**src/rtl/branch_redirect_ctrl.sv**
```systemverilog
// Front-end recovery controller: compares the EX-stage branch/jump outcome with the
// fetch prediction, issues a held PC redirect, flushes IF/ID, and keeps branch statistics.
module branch_redirect_ctrl #(
  parameter int XLEN         = 32,
  parameter int FLUSH_CYCLES = 2,
  parameter int CNT_W        = 32
) (
  input  logic             clk_i,
  input  logic             rst_ni,
  input  logic             ex_valid_i,
  input  logic             ex_is_branch_i,
  input  logic             ex_is_jump_i,
  input  logic             ex_taken_i,
  input  logic             ex_pred_taken_i,
  input  logic [XLEN-1:0]  ex_pc_i,
  input  logic [XLEN-1:0]  ex_target_i,
  input  logic             redirect_ready_i,
  input  logic             clr_stats_i,
  output logic             redirect_valid_o,
  output logic [XLEN-1:0]  redirect_pc_o,
  output logic             flush_o,
  output logic             busy_o,
  output logic [CNT_W-1:0] br_count_o,
  output logic [CNT_W-1:0] mispred_count_o
);

  // Redirect handshake: redirect_valid_o stays high and redirect_pc_o stays stable until
  // a cycle where redirect_ready_i is also high; that cycle is the single transfer.
  localparam int CW = (FLUSH_CYCLES < 2) ? 1 : $clog2(FLUSH_CYCLES + 1);

  typedef enum logic [1:0] {
    IDLE     = 2'd0,
    REDIRECT = 2'd1,
    FLUSH    = 2'd2
  } state_e;

  state_e          state_q, state_d;
  logic [CW-1:0]   flush_cnt_q, flush_cnt_d;
  logic [XLEN-1:0] pc_q, pc_d;
  logic [CNT_W-1:0] br_cnt_q, mis_cnt_q;

  logic            ev, act, mis;
  logic [XLEN-1:0] correct_pc;

  assign ev         = ex_valid_i & (ex_is_branch_i | ex_is_jump_i);
  assign act        = ex_is_jump_i ? 1'b1 : ex_taken_i;
  assign mis        = ev & (act != ex_pred_taken_i);
  assign correct_pc = act ? ex_target_i : ex_pc_i + XLEN'(4);

  always_ff @(posedge clk_i or negedge rst_ni) begin
    if (!rst_ni) begin
      state_q     <= IDLE;
      flush_cnt_q <= '0;
      pc_q        <= '0;
    end else begin
      state_q     <= state_d;
      flush_cnt_q <= flush_cnt_d;
      pc_q        <= pc_d;
    end
  end

  always_comb begin
    state_d     = state_q;
    flush_cnt_d = flush_cnt_q;
    pc_d        = pc_q;
    case (state_q)
      IDLE: begin
        if (mis) begin
          pc_d    = correct_pc;
          state_d = REDIRECT;
        end
      end
      REDIRECT: begin
        if (redirect_ready_i) begin
          if (FLUSH_CYCLES == 0) begin
            state_d = IDLE;
          end else begin
            state_d     = FLUSH;
            flush_cnt_d = CW'(FLUSH_CYCLES);
          end
        end
      end
      FLUSH: begin
        flush_cnt_d = flush_cnt_q - 1'b1;
        if (flush_cnt_q <= CW'(1)) state_d = IDLE;
      end
      default: state_d = IDLE;
    endcase
  end

  // Events are only meaningful in IDLE; anything seen during recovery is wrong-path.
  always_ff @(posedge clk_i or negedge rst_ni) begin
    if (!rst_ni) begin
      br_cnt_q  <= '0;
      mis_cnt_q <= '0;
    end else if (clr_stats_i) begin
      br_cnt_q  <= '0;
      mis_cnt_q <= '0;
    end else if (state_q == IDLE) begin
      if (ev && br_cnt_q != {CNT_W{1'b1}})  br_cnt_q  <= br_cnt_q + 1'b1;
      if (mis && mis_cnt_q != {CNT_W{1'b1}}) mis_cnt_q <= mis_cnt_q + 1'b1;
    end
  end

  assign redirect_valid_o = (state_q == REDIRECT);
  assign flush_o          = (state_q != IDLE);
  assign busy_o           = (state_q != IDLE);
  assign redirect_pc_o    = pc_q;
  assign br_count_o       = br_cnt_q;
  assign mispred_count_o  = mis_cnt_q;

endmodule
```
**config.mk**
```make
export PLATFORM = asap7
export DESIGN_NAME = branch_redirect_ctrl
export DESIGN_NICKNAME = d
export VERILOG_FILES = /design/src/rtl/branch_redirect_ctrl.sv
export SDC_FILE = /design/constraint.sdc
export NUM_CORES = 1
export LEC_CHECK = 0
export ABC_AREA = 1
export BUFFER_PORTS_ARGS = -buffer_cell BUFx2_ASAP7_75t_R
export CELL_PAD_IN_SITES_DETAIL_PLACEMENT = 0
export CELL_PAD_IN_SITES_GLOBAL_PLACEMENT = 1
export CORE_MARGIN = 2.5
export CORE_UTILIZATION = 48
export CORNER = BC
export CTS_CLUSTER_SIZE = 16
export DETAILED_ROUTE_END_ITERATION = 6
export PLACE_DENSITY_LB_ADDON = 0.1
export SYNTH_ARGS = -nofsm -noshare
export SYNTH_HDL_FRONTEND = slang
export SYNTH_SLANG_ARGS = --single-unit
export TNS_END_PERCENT = 100
```
**constraint.sdc**
```tcl
# times in ps, capacitances in fF
create_clock -name clk_i -period 450 [get_ports clk_i]
set_input_delay 0 -clock clk_i [delete_from_list [all_inputs] [get_ports clk_i]]
set_output_delay 0 -clock clk_i [all_outputs]
set_load 10 [all_outputs]
```
## After elaboration in Yosys (flattened, before gate mapping)

Cells that the tools add are included.

- Eq/ne operators: 8
- Bitwise operators: 3
- Reductions and logical operators: 13
- Add/sub/neg operators: 4
- Multiplexer cells: 13
- Magnitude comparators: 1

Operator list:

| operator | number |
|---|---|
| $mux W32 | 7 |
| $add A32 B1 Y32 const B | 2 |
| $ne A32 B32 Y1 const B | 2 |
| $add A32 B3 Y32 const B | 1 |
| $reduce_bool A2 Y1 | 5 |
| $reduce_and A2 Y1 | 4 |
| $mux W2 | 3 |
| $ne A2 B2 Y1 const B | 3 |
| $pmux W2 S3 | 1 |
| $pmux W2 S2 | 1 |
| $reduce_and A3 Y1 | 1 |
| $and A1 B1 Y1 | 2 |
| $eq A2 B1 Y1 const B | 1 |
| $eq A2 B2 Y1 const B | 1 |
| $le A2 B1 Y1 const B | 1 |
| $logic_and A1 B1 Y1 | 2 |
| $logic_not A2 Y1 | 1 |
| $sub A2 B1 Y2 const B | 1 |
| $mux W1 | 1 |
| $ne A1 B1 Y1 | 1 |
| $or A1 B1 Y1 | 1 |

- Flip-flop bits (word level): 100
- Word-level logic and storage cells: 47

## Logic depth before layout (Yosys ltp)

Gate-level depths: netlist of run 1.

- Word-level depth: 7
- Mapped depth: 12

## Worst setup path before layout of run 1

No wires, ideal clock.

- Path type: flip-flop to flip-flop
- Start point: reg state_q[1]
- End point: reg mis_cnt_q[11] (netlist: mispred_count_o[11])
- Cell stages (with the launch flop): 10
- Clock period less this slack: 246.3 ps
- Path buffers: 1
- Data arrival time: 231.4 ps
- Required time: 435.1 ps
- Path slack: 203.7 ps
- Cell sequence: DFFASRHQNx1 -> NAND2x1 -> NOR2x1 -> INVx1 -> NOR2x1 -> OAI21x1 -> INVx1 -> BUFx3 -> AO21x1 -> NOR2x1

- Longest elaborated chain between the ends: 3

RTL lines:

| element | RTL line | text |
|---|---|---|
| from (decl) | 37 | `state_e state_q, state_d;` |
| from (signal assigned) | 56 | `state_q <= state_d;` |
| $logic_not A2 Y1 | 99 | `end else if (state_q == IDLE) begin` |
| $reduce_bool A2 Y1 (no line) | -- |  |
| $reduce_and A2 Y1 (no line) | -- |  |
| to (signal assigned) | 101 | `if (mis && mis_cnt_q != {CNT_W{1'b1}}) mis_cnt_q <= mis_cnt_q + 1'b1;` |
| to (decl) | 40 | `logic [CNT_W-1:0] br_cnt_q, mis_cnt_q;` |

Every way passes these cells.
A chain may end at the register's enable or synchronous reset.

## Worst setup path in the final report of run 1

- Start point: reg state_q[1]
- End point: reg pc_q[6] (netlist: redirect_pc_o[6])

- Longest elaborated chain between the ends: 2

RTL lines:

| element | RTL line | text |
|---|---|---|
| $logic_not A2 Y1 | 66 | `case (state_q)` |
| $reduce_and A2 Y1 (no line) | -- |  |
| to (signal assigned) | 58 | `pc_q <= pc_d;` |
| to (decl) | 39 | `logic [XLEN-1:0] pc_q, pc_d;` |

Every way passes these cells.

==> reports/qor.csv, run 1 <==
stage,metric,value,unit
critical_path,r2r_slack,99,ps
yosys,synth_top_area_share,33.2,%
floorplanning,start_util,49.2,%
critical_path,path_cells,"NAND2x1, NOR2x1, INVx1, NOR2x1, INVx2, AOI21x1, BUFx2, AOI22x1, BUFx2, BUFx2",
timing,fin_worst_skew,4.65,ps
routing,vias,9245,
routing,wire_per_inst,1.93,um
layout,area_growth,28.8,%
routing,wl,2870,um
routing,initialDrtViolationCount,159,
yosys,synthTopCellsByArea,"DFFASRHQNx1 33%, NAND2x1 13%, NOR2x1 11%, OAI21x1 8.6%, INVx1 6.0%",
place,place.gp.congestion,0.565,
clock_network,cts_max_level,3,
clock_network,cts_setup_buffers,0,
global_routing,grt_max_degree,63,
floorplanning,dieArea,417,sq um
yosys,avgSynthCellArea,0.122,sq um
yosys,ys_seq_area_share,33.2,%
critical_path,required,490,ps
critical_path,crit_arrival,391,ps
yosys,yosysWarnings,1,
floorplanning,ios,172,
critical_path,rr_startpoint,state_q[1]$_DFFE_PN0P_,
global_routing,grt_pass1_wl,4490,um
timing,finalSetupViolCount,0,
yosys,synth_top_area_cell,DFFASRHQNx1,
place,dpl_cell_area,132,sq um
global_routing,grt_pass1_vias,8765,
floorplanning,die_x,20.4,um
flow_run,maxCapViolations,0,
layout,nFillCells,1399,
power,peakVddDrop,2.20,mV
timing,period_minus_slack,351,ps
critical_path,rr_worst_depth,10,
floorplanning,rows,56,
timing,fin_crit_sh,77.9,%
clock_network,root_buffer,BUFx4,
yosys,syn-instance-count,937,
place,post-place-ws,106,ps
yosys,synth_cell_types,32,
power,power.density,8500,nW/um^2
timing,tns,0,ps
routing,drc,0,
critical_path,critPathKind,reg -> reg,
critical_path,critPathMaxFanout,36,
routing,dr.pass1.iters,3,
layout,multi_input_area,66.4,sq um
layout,seq_area,37.9,sq um
critical_path,crit_top_cell,BUFx2,
place,dp.cells,1295,
critical_path,endpoint,redirect_pc_o[6]$_DFFE_PN0P_,
global_routing,overflow,0,
place,numPortBuffers,171,
timing,hold_viol_final,0,
routing,route.m3.wl,1400,um
run_status,status,finished clean,
layout,final_common_cell,BUFx2,
timing,slew_viol_final,0,
power,p_leak,73.3,nW
critical_path,startpoint_type,register,
clock_network,cts_tree,built,
clock_network,postCtsResizedCells,0,
critical_path,critPathMaxStageDelay,89,ps
place,hpwlAfterDp,2200,um
layout,diodes,0,
floorplanning,coreArea,232,sq um
timing,rsz0062_at_grt,false,
yosys,ys_ff_latch,100,
layout,drive_gt1_share,34.4,%
clock_network,cts_buffers,9,
timing,max_slew.worst_pin.slew,283,ps
min_path,hp-class,in -> reg,
layout,finalNetCount,1446,
yosys,synth_area,114,sq um
critical_path,rr_endpoint,redirect_pc_o[6]$_DFFE_PN0P_,
layout,final_cells,1489,
critical_path,end_kind,register,
routing,via_per_inst,6.21,
critical_path,cp_slowest_cell,INVx2,
timing,worst_slack,99.3,ps
timing,relSlewSlack,11.5,%
layout,final_cell_mix,"350 x BUFx2, 174 x NAND2x1, 156 x INVx1",
clock_network,clock_sinks,100,
floorplanning,die_h,20.4,um
routing,detail-route-antenna-nets,0,
clock_network,clk_pin_slew,24,ps
global_routing,track_usage,8.31,%
layout,post-route-cell-area,147,sq um
critical_path,cp-startpoint,state_q[1]$_DFFE_PN0P_,
clock_network,cts_max_path_buffers,2,
timing,timing.fmax,2850,MHz
routing,route.layer.m2.wl,1010,um
routing,wl_m4,331,um
clock_network,clock_latency,51,ps
synth_stat cells (all sizes together):
library cell and n:
OR4 3, NOR2 153, AO21 27, OAI21 84
OA21 31, XOR2 14, AO22 2, AOI22 7
TIEHI 1, NAND3 25, OA22 1, AND2 22
AND3 12, OA211 1, OR2 12, AOI21 48
NOR3 16, BUF 32, INV 160, DFFASRHQN 100
XNOR2 5, AND4 2, NAND2 179
layout make-up:
class	count	share of cell area [%]
Clock buffer	10	0.744
Inverter	160	4.82
Tap cell	112	2.22
Multi-Input combinational cell	644	45.2
Clock inverter	5	0.436
Sequential cell	100	25.8
Timing Repair Buffer	358	17.9
Tie cell	100	2.98
per-stage QoR:
step	hold slack (ps)	power, mW	util (%)
global route	0.0777	1.29	63.4
CTS	0.486	1.25	63.3
global placement	16.3	0.967	57.0
finish	2.15	1.25	63.4
detailed placement	16.8	0.969	57.0
floorplan	-16.9	0.845	-
per-layer routing:
layer,up-vias,track usage [%],part of all wire [%]
M7,-,0,0
M6,0,0,0
M5,0,2.25,4.5
M4,109,3.88,12
M3,490,17.3,49
M2,4980,17.0,35
M1,3666,-,-
report_power, final:
part,total [mW],internal (mW),switching (mW),leakage (nW)
registers,0.360,0.324,0.0353,10.6
clock network,0.190,0.0659,0.124,1.16
logic,0.700,0.238,0.462,61.6
kinds of logic after synthesis:
logic type / share of synthesized area, %
xor gates and xnor gates: 2.67
other: 0.0383
and+or+nand+nor: 35.8
DFF: 33.2
AOI/OAI and AO/OA: 19.7
buffers and inverters: 8.62
flip-flops by register name, summed over array words and instances (netlist names):
name and count:
br_count_o 32, flush_cnt_q 2, mispred_count_o 32, redirect_pc_o 32, state_q 2
repair_timing:
action,in CTS,in global routing
setup endpoints to repair,0,0
hold buffers,177,2
hold endpoints to repair,74,5
worst min path at each step:
stage	start	endpoint	slack, ps	depth (start not counted)
floorplan	rst_ni	br_count_o[0]$_DFFE_PN0P_	-17	0
global placement	ex_target_i[12]	redirect_pc_o[12]$_DFFE_PN0P_	16	3
detailed placement	ex_target_i[17]	redirect_pc_o[17]$_DFFE_PN0P_	17	3
CTS	ex_pc_i[22]	redirect_pc_o[22]$_DFFE_PN0P_	0.5	7
global route	ex_target_i[3]	redirect_pc_o[3]$_DFFE_PN0P_	0.08	5
finish	ex_pc_i[22]	redirect_pc_o[22]$_DFFE_PN0P_	2	7
critical path, delay by kind of cell, from the launching register on:
family	cells	cell delay (ps)
DFF	1	54
and+or+nand+nor	3	86
AOI/OAI and AO/OA	2	26
buffers and inverters	5	151
No activity file was read; power rests on OpenSTA's default activity.
==> inputs of run 2 (changes only) <==
Settings changed: ABC_AREA 1 to 0, CORE_UTILIZATION 48 to 44.
Clock period 450 ps to 330 ps, I/O delays scaled along.
==> run 2 against run 1 <==
Non-clock buffer count is 58 lower. Sequential cell count is the same. Sequential share of layout area up 4.1 points. Via count shrank 7.7%. Hold slack worse by 1.5 ps. Core utilization fell by 5.3 points. First-iteration DRC count is 10% lower. Fmax is 28% higher. Sequential power rose by 33%. Largest cell class unchanged. Register-to-register slack worse by 44 ps.
==> reports/qor.csv, run 2 <==
stage,metric,value,unit
run_status,status,finished clean,
critical_path,rr_startpoint,state_q[1]$_DFFE_PN0P_,
layout,diodes,0,
yosys,synth_cell_types,38,
clock_network,cts_buffers,9,
yosys,ys_ff_latch,100,
power,switching_share,46.5,%
power,power.density,12300,nW/um^2
place,post-place-ws,76.8,ps
place,dp.cells,1077,
layout,final_cells,1212,
routing,via_per_inst,7.04,
power,power,1.55,mW
clock_network,root_buffer,BUFx4,
layout,final_common_cell,BUFx2,
clock_network,clock_latency,50,ps
yosys,avgSynthCellArea,0.134,sq um
power,power_frac_clock,18.5,%
global_routing,track_usage,8.12,%
floorplanning,start_util,45.4,%
global_routing,grt_pass1_vias,7930,
clock_network,cts_max_path_buffers,2,
global_routing,grt_pass1_wl,4270,um
floorplanning,ios,172,
yosys,ys_seq_area_share,38.3,%
routing,wire_per_inst,2.27,um
timing,period_minus_slack,275,ps
floorplanning,die_x,20.0,um
critical_path,critPathMaxFanout,33,
timing,fin_worst_skew,4.03,ps
routing,detail-route-antenna-nets,0,
critical_path,crit_arrival,313,ps
routing,drc,0,
power,switchingPower,0.721,mW
critical_path,critPathMaxStageDelay,64,ps
critical_path,end_kind,register,
layout,final_cell_mix,"290 x BUFx2, 117 x INVx1, 100 x DFFASRHQNx1, 100 x TIEHIx1, 57 x OR3x1",
timing,finalSetupViolCount,0,
yosys,yosys.cell_count.top_type,INVx1,
min_path,hp-class,in -> async,
yosys,syn-instance-count,736,
timing,max_slew.worst_pin.slew,178,ps
routing,initialDrtViolationCount,143,
clock_network,cts_tree,built,
layout,final_core_util,58.1,%
routing,dr.pass1.iters,4,
timing,rsz0062_at_grt,false,
place,place.gp.congestion,0.551,
timing,fin_crit_sh,83.2,%
clock_network,clock_sinks,100,
place,hpwlAfterDp,2060,um
critical_path,crit_top_cell,BUFx2,
yosys,synthTopCellsByArea,"DFFASRHQNx1 38%, INVx1 5.2%, OR3x1 5.0%, OA211x2 4.8%, AO21x1 4.1%",
floorplanning,rows,54,
yosys,synth_top_area_share,38.3,%
power,p_seq_share,30.9,%
power,p_leak,63.2,nW
timing,slew_viol_final,0,
critical_path,cp_slowest_cell,DFFASRHQNx1,
timing,whs,0.682,ps
floorplanning,die_h,20.0,um
power,internal_power,0.830,mW
critical_path,rr_worst_depth,7,
timing,relSlewSlack,44.3,%
critical_path,required,368,ps
layout,area_growth,28.0,%
clock_network,cts_hold_buf,118,
timing,tns,0,ps
clock_network,cts_max_level,3,
power,peakVddDrop,4.02,mV
floorplanning,coreArea,218,sq um
place,dpl_cell_area,116,sq um
flow_run,maxCapViolations,0,
clock_network,clk_pin_slew,24,ps
power,power_frac_comb,50.7,%
yosys,async_flop_share,100,%
critical_path,r2r_slack,55,ps
global_routing,overflow,0,
clock_network,postCtsResizedCells,0,
timing,worst_slack,55.4,ps
layout,post-route-cell-area,127,sq um
floorplanning,dieArea,400,sq um
yosys,yosys-top-cells-count,"117 x INVx1, 100 x DFFASRHQNx1, 57 x OR3x1",
layout,finalNetCount,1172,
yosys,yosysWarnings,1,
critical_path,path_cells,"AND3x1, OA21x2, AND2x2, OA211x2, BUFx2, AOI21x1, BUFx2",
timing,hold_viol_final,0,
global_routing,grt_max_degree,43,
clock_network,cts_setup_buffers,0,
yosys,synthFlopType,DFFASRHQNx1,
routing,vias,8532,
critical_path,rr_endpoint,redirect_pc_o[2]$_DFFE_PN0P_,
timing,timing.fmax,3640,MHz
yosys,synth_top_area_cell,DFFASRHQNx1,
critical_path,startpoint_type,register,
yosys,synth_area,99.0,sq um
layout,drive_gt1_share,40.4,%
place,numPortBuffers,171,
critical_path,critPathKind,reg -> reg,
routing,wl,2760,um
-- run 2: cell types whose count changed after synthesis, sizes merged, moves of 19 or more --
cell	before	now
OAI21	84	28
INV	160	117
OA211	1	41
NOR2	153	19
AND3	12	40
OR3	0	60
AOI21	48	14
NAND2	179	16
OR4	3	31
AO21	27	46
-- run 2: final cells by class --
type / count / area (sq um)
tie cells: 100 / 4.37
multi-input cells: 471 / 52.2
inverters: 117 / 5.12
clock inverters: 4 / 0.365
well taps: 108 / 3.15
fillers: 1297 / 91.4
repair buffers: 300 / 22.0
flip-flops and latches: 100 / 37.9
clock buffers: 12 / 1.50
-- run 2: power groups by stage --
stage               Sequential, mW  Combinational [mW]  Clock [mW]
floorplan                    0.481               0.570           0
global placement             0.488               0.720           0
detailed placement           0.489               0.720           0
CTS                          0.478               0.791       0.291
global route                 0.484               0.816       0.305
finish                       0.479               0.787       0.286
-- run 2: critical path, delay by kind of cell (launching register included) --
| kind | cells | cell delay (ps) |
|---|---|---|
| buffers and inverters | 2 | 30 |
| AO/OA/AOI/OAI | 3 | 84 |
| AND/OR/NAND/NOR | 2 | 75 |
| flip-flops | 1 | 64 |
-- run 2: worst max-delay path by stage --
stage	slack, ps	endpoint	startpoint
after CTS	59	redirect_pc_o[2]$_DFFE_PN0P_	state_q[1]$_DFFE_PN0P_
after detailed placement	77	br_count_o[6]$_DFFE_PN0P_	br_count_o[3]$_DFFE_PN0P_
after floorplan	95	mispred_count_o[5]$_DFFE_PN0P_	mispred_count_o[1]$_DFFE_PN0P_
after global placement	79	br_count_o[22]$_DFFE_PN0P_	br_count_o[3]$_DFFE_PN0P_
after global routing	46	redirect_pc_o[2]$_DFFE_PN0P_	state_q[1]$_DFFE_PN0P_
final	55	redirect_pc_o[2]$_DFFE_PN0P_	state_q[1]$_DFFE_PN0P_
-- run 2: layer usage --
| metal | part of all wire [%] | up-vias | global-route usage [%] | routed length (um) |
|---|---|---|---|---|
| M5 | 4.3 | 0 | 2.64 | 118 |
| M2 | 36 | 4656 | 17.0 | 1000 |
| M6 | 0 | 0 | 0 | 0 |
| M4 | 13 | 99 | 4.13 | 355 |
| M3 | 46 | 513 | 15.9 | 1280 |
| M1 | - | 3264 | - | - |
| M7 | 0 | - | 0 | 0 |
-- run 2: cell families (layout without fill, tap and decap cells) --
group                     count (synthesis)  after routing  share of synthesized area [%]
AOI/OAI and AO/OA                       187            187                           23.1
xor gates and xnor gates                 16             16                           2.59
buffers and inverters                   164            433                           8.90
DFF                                     100            100                           38.3
other                                     1            100                         0.0442
and+or+nand+nor                         268            268                           27.0
==> inputs of run 3 (changes only) <==
Clock period 330 ps to 260 ps, I/O delays scaled along.
==> run 3 against run 2 <==
Critical path depth down 2. Wire length is 0.87% higher. Combinational power up 28%. Die area unchanged. Final area rose by 1.5%. Largest power group unchanged. Highest routed layer unchanged.
==> reports/qor.csv, run 3 (synthesis gave the netlist of run 2 again) <==
stage,metric,value,unit
run_status,status,finished clean,
clock_network,clock_sinks,100,
layout,final_cell_mix,"287 x BUFx2, 117 x INVx1, 100 x DFFASRHQNx1, 100 x TIEHIx1, 57 x OR3x1",
layout,nFillCells,1264,
power,internal_power,1.05,mW
routing,wire_per_inst,2.26,um
power,switching_share,46.5,%
clock_network,cts_tree,built,
timing,fin_crit_sh,96.6,%
layout,drive_gt1_share,41.5,%
timing,timing.fmax,3980,MHz
critical_path,required,304,ps
critical_path,critPathMaxFanout,21,
layout,final_common_cell,BUFx2,
floorplanning,rows,54,
routing,vias,8847,
clock_network,cts_hold_buf,113,
critical_path,crit_arrival,295,ps
critical_path,cp_slowest_cell,DFFASRHQNx1,
clock_network,cts_setup_buffers,0,
place,place.gp.congestion,0.551,
clock_network,root_buffer,BUFx4,
timing,max_slew.worst_pin.slew,139,ps
global_routing,grt_max_degree,43,
floorplanning,dieArea,400,sq um
floorplanning,die_h,20.0,um
power,power_frac_comb,51.6,%
clock_network,cts_buffers,9,
clock_network,postCtsResizedCells,0,
min_path,hp-class,in -> async,
floorplanning,start_util,45.4,%
timing,slew_viol_final,0,
global_routing,grt_pass1_vias,7924,
critical_path,cp_num_buf_inv,0,
timing,fin_worst_skew,5.18,ps
power,power.density,15300,nW/um^2
power,p_seq_share,30.7,%
critical_path,end_kind,register,
critical_path,crit_family,compound AO/OA/AOI/OAI gates,
global_routing,overflow,0,
floorplanning,ios,172,
layout,diodes,0,
flow_run,maxCapViolations,0,
place,dp.cells,1101,
power,switchingPower,0.913,mW
critical_path,critPathMaxStageDelay,52,ps
routing,detail-route-antenna-nets,0,
routing,wl,2780,um
clock_network,clock_latency,51,ps
power,power_frac_clock,17.7,%
critical_path,critPathKind,reg -> reg,
clock_network,clk_pin_slew,24,ps
critical_path,path_cells,"OR4x1, OR3x1, OA31x2, AO21x1, OA211x2",
floorplanning,die_x,20.0,um
timing,period_minus_slack,251,ps
critical_path,startpoint_type,register,
routing,initialDrtViolationCount,191,
power,p_leak,66.5,nW
floorplanning,coreArea,218,sq um
timing,relSlewSlack,56.4,%
timing,rsz0062_at_grt,false,
timing,hold_viol_final,0,
place,numPortBuffers,171,
clock_network,cts_max_path_buffers,2,
routing,dr.pass1.iters,4,
timing,tns,0,ps
global_routing,track_usage,8.11,%
clock_network,cts_max_level,3,
layout,finalNetCount,1192,
global_routing,grt_pass1_wl,4260,um
routing,via_per_inst,7.18,
power,peakVddDrop,4.33,mV
layout,final_cells,1232,
timing,finalSetupViolCount,0,
layout,area_growth,29.9,%
routing,drc,0,
place,hpwlAfterDp,2110,um
## run 3: cell count changes in the layout (fill, tap and decap cells not counted)
cell and change:
BUFx2 -3, BUFx3 +20, BUFx6f +4, BUFx8 -1, INVx4 -1, INVx5 +1
## run 3: metal layers
layer,global-route usage [%],routed length [um]
M2,16.7,970
M3,16.1,1330
M4,4.21,367
M5,2.56,112
M6,0,0
M7,0,0
## run 3: worst paths after layout
check / slack (ps) / depth (start not counted) / end / start
setup / recovery: 9 / 5 / br_count_o[1]$_DFFE_PN0P_ / br_count_o[5]$_DFFE_PN0P_
hold / removal: 0.6 / 5 / br_count_o[0]$_DFFE_PN0P_ / rst_ni
setup reg to reg: 9 / 5 / br_count_o[1]$_DFFE_PN0P_ / br_count_o[5]$_DFFE_PN0P_
hold reg to reg: 46 / 1 / br_count_o[0]$_DFFE_PN0P_ / br_count_o[0]$_DFFE_PN0P_
max in group asynchronous: 211 / 5 / state_q[1]$_DFFE_PN0P_ / rst_ni
min in group clk_i: 2 / 4 / redirect_pc_o[28]$_DFFE_PN0P_ / ex_pc_i[27]
## run 3: cell type report
class                      instances  area (sq um)  share of cell area [%]
clock inverter                     4         0.379                   0.295
tie                              100          4.37                    3.40
clock buffer                      12          1.40                    1.09
sequential                       100          37.9                    29.5
timing repair buffer             320          24.1                    18.7
inverter                         117          5.12                    3.98
tap                              108          3.15                    2.45
multi-input combinational        471          52.2                    40.6
## run 3: tightest hold or removal path: cells and delay by family
kind	cells	cell delay, ps
buffers and inverters	5	74
## run 3: through the flow
step	power [mW]	instance area [sq um]	hold slack (ps)	util [%]	setup slack, ps
finish	1.96	129	0.555	59.0	8.91
global placement	1.55	118	17.2	54.3	23.6
floorplan	1.33	103	-16.9	-	25.0
global route	2.03	129	0.0822	59.0	6.36
detailed placement	1.55	118	17.4	54.3	20.8
CTS	1.97	128	0.328	58.9	15.4
## run 3: power groups by stage
stage               Sequential [mW]  Combinational [mW]  Clock, mW
floorplan                     0.610               0.723          0
global placement              0.613               0.934          0
detailed placement            0.614               0.934          0
CTS                           0.601                1.02      0.352
global route                  0.607                1.05      0.366
finish                        0.602                1.01      0.347
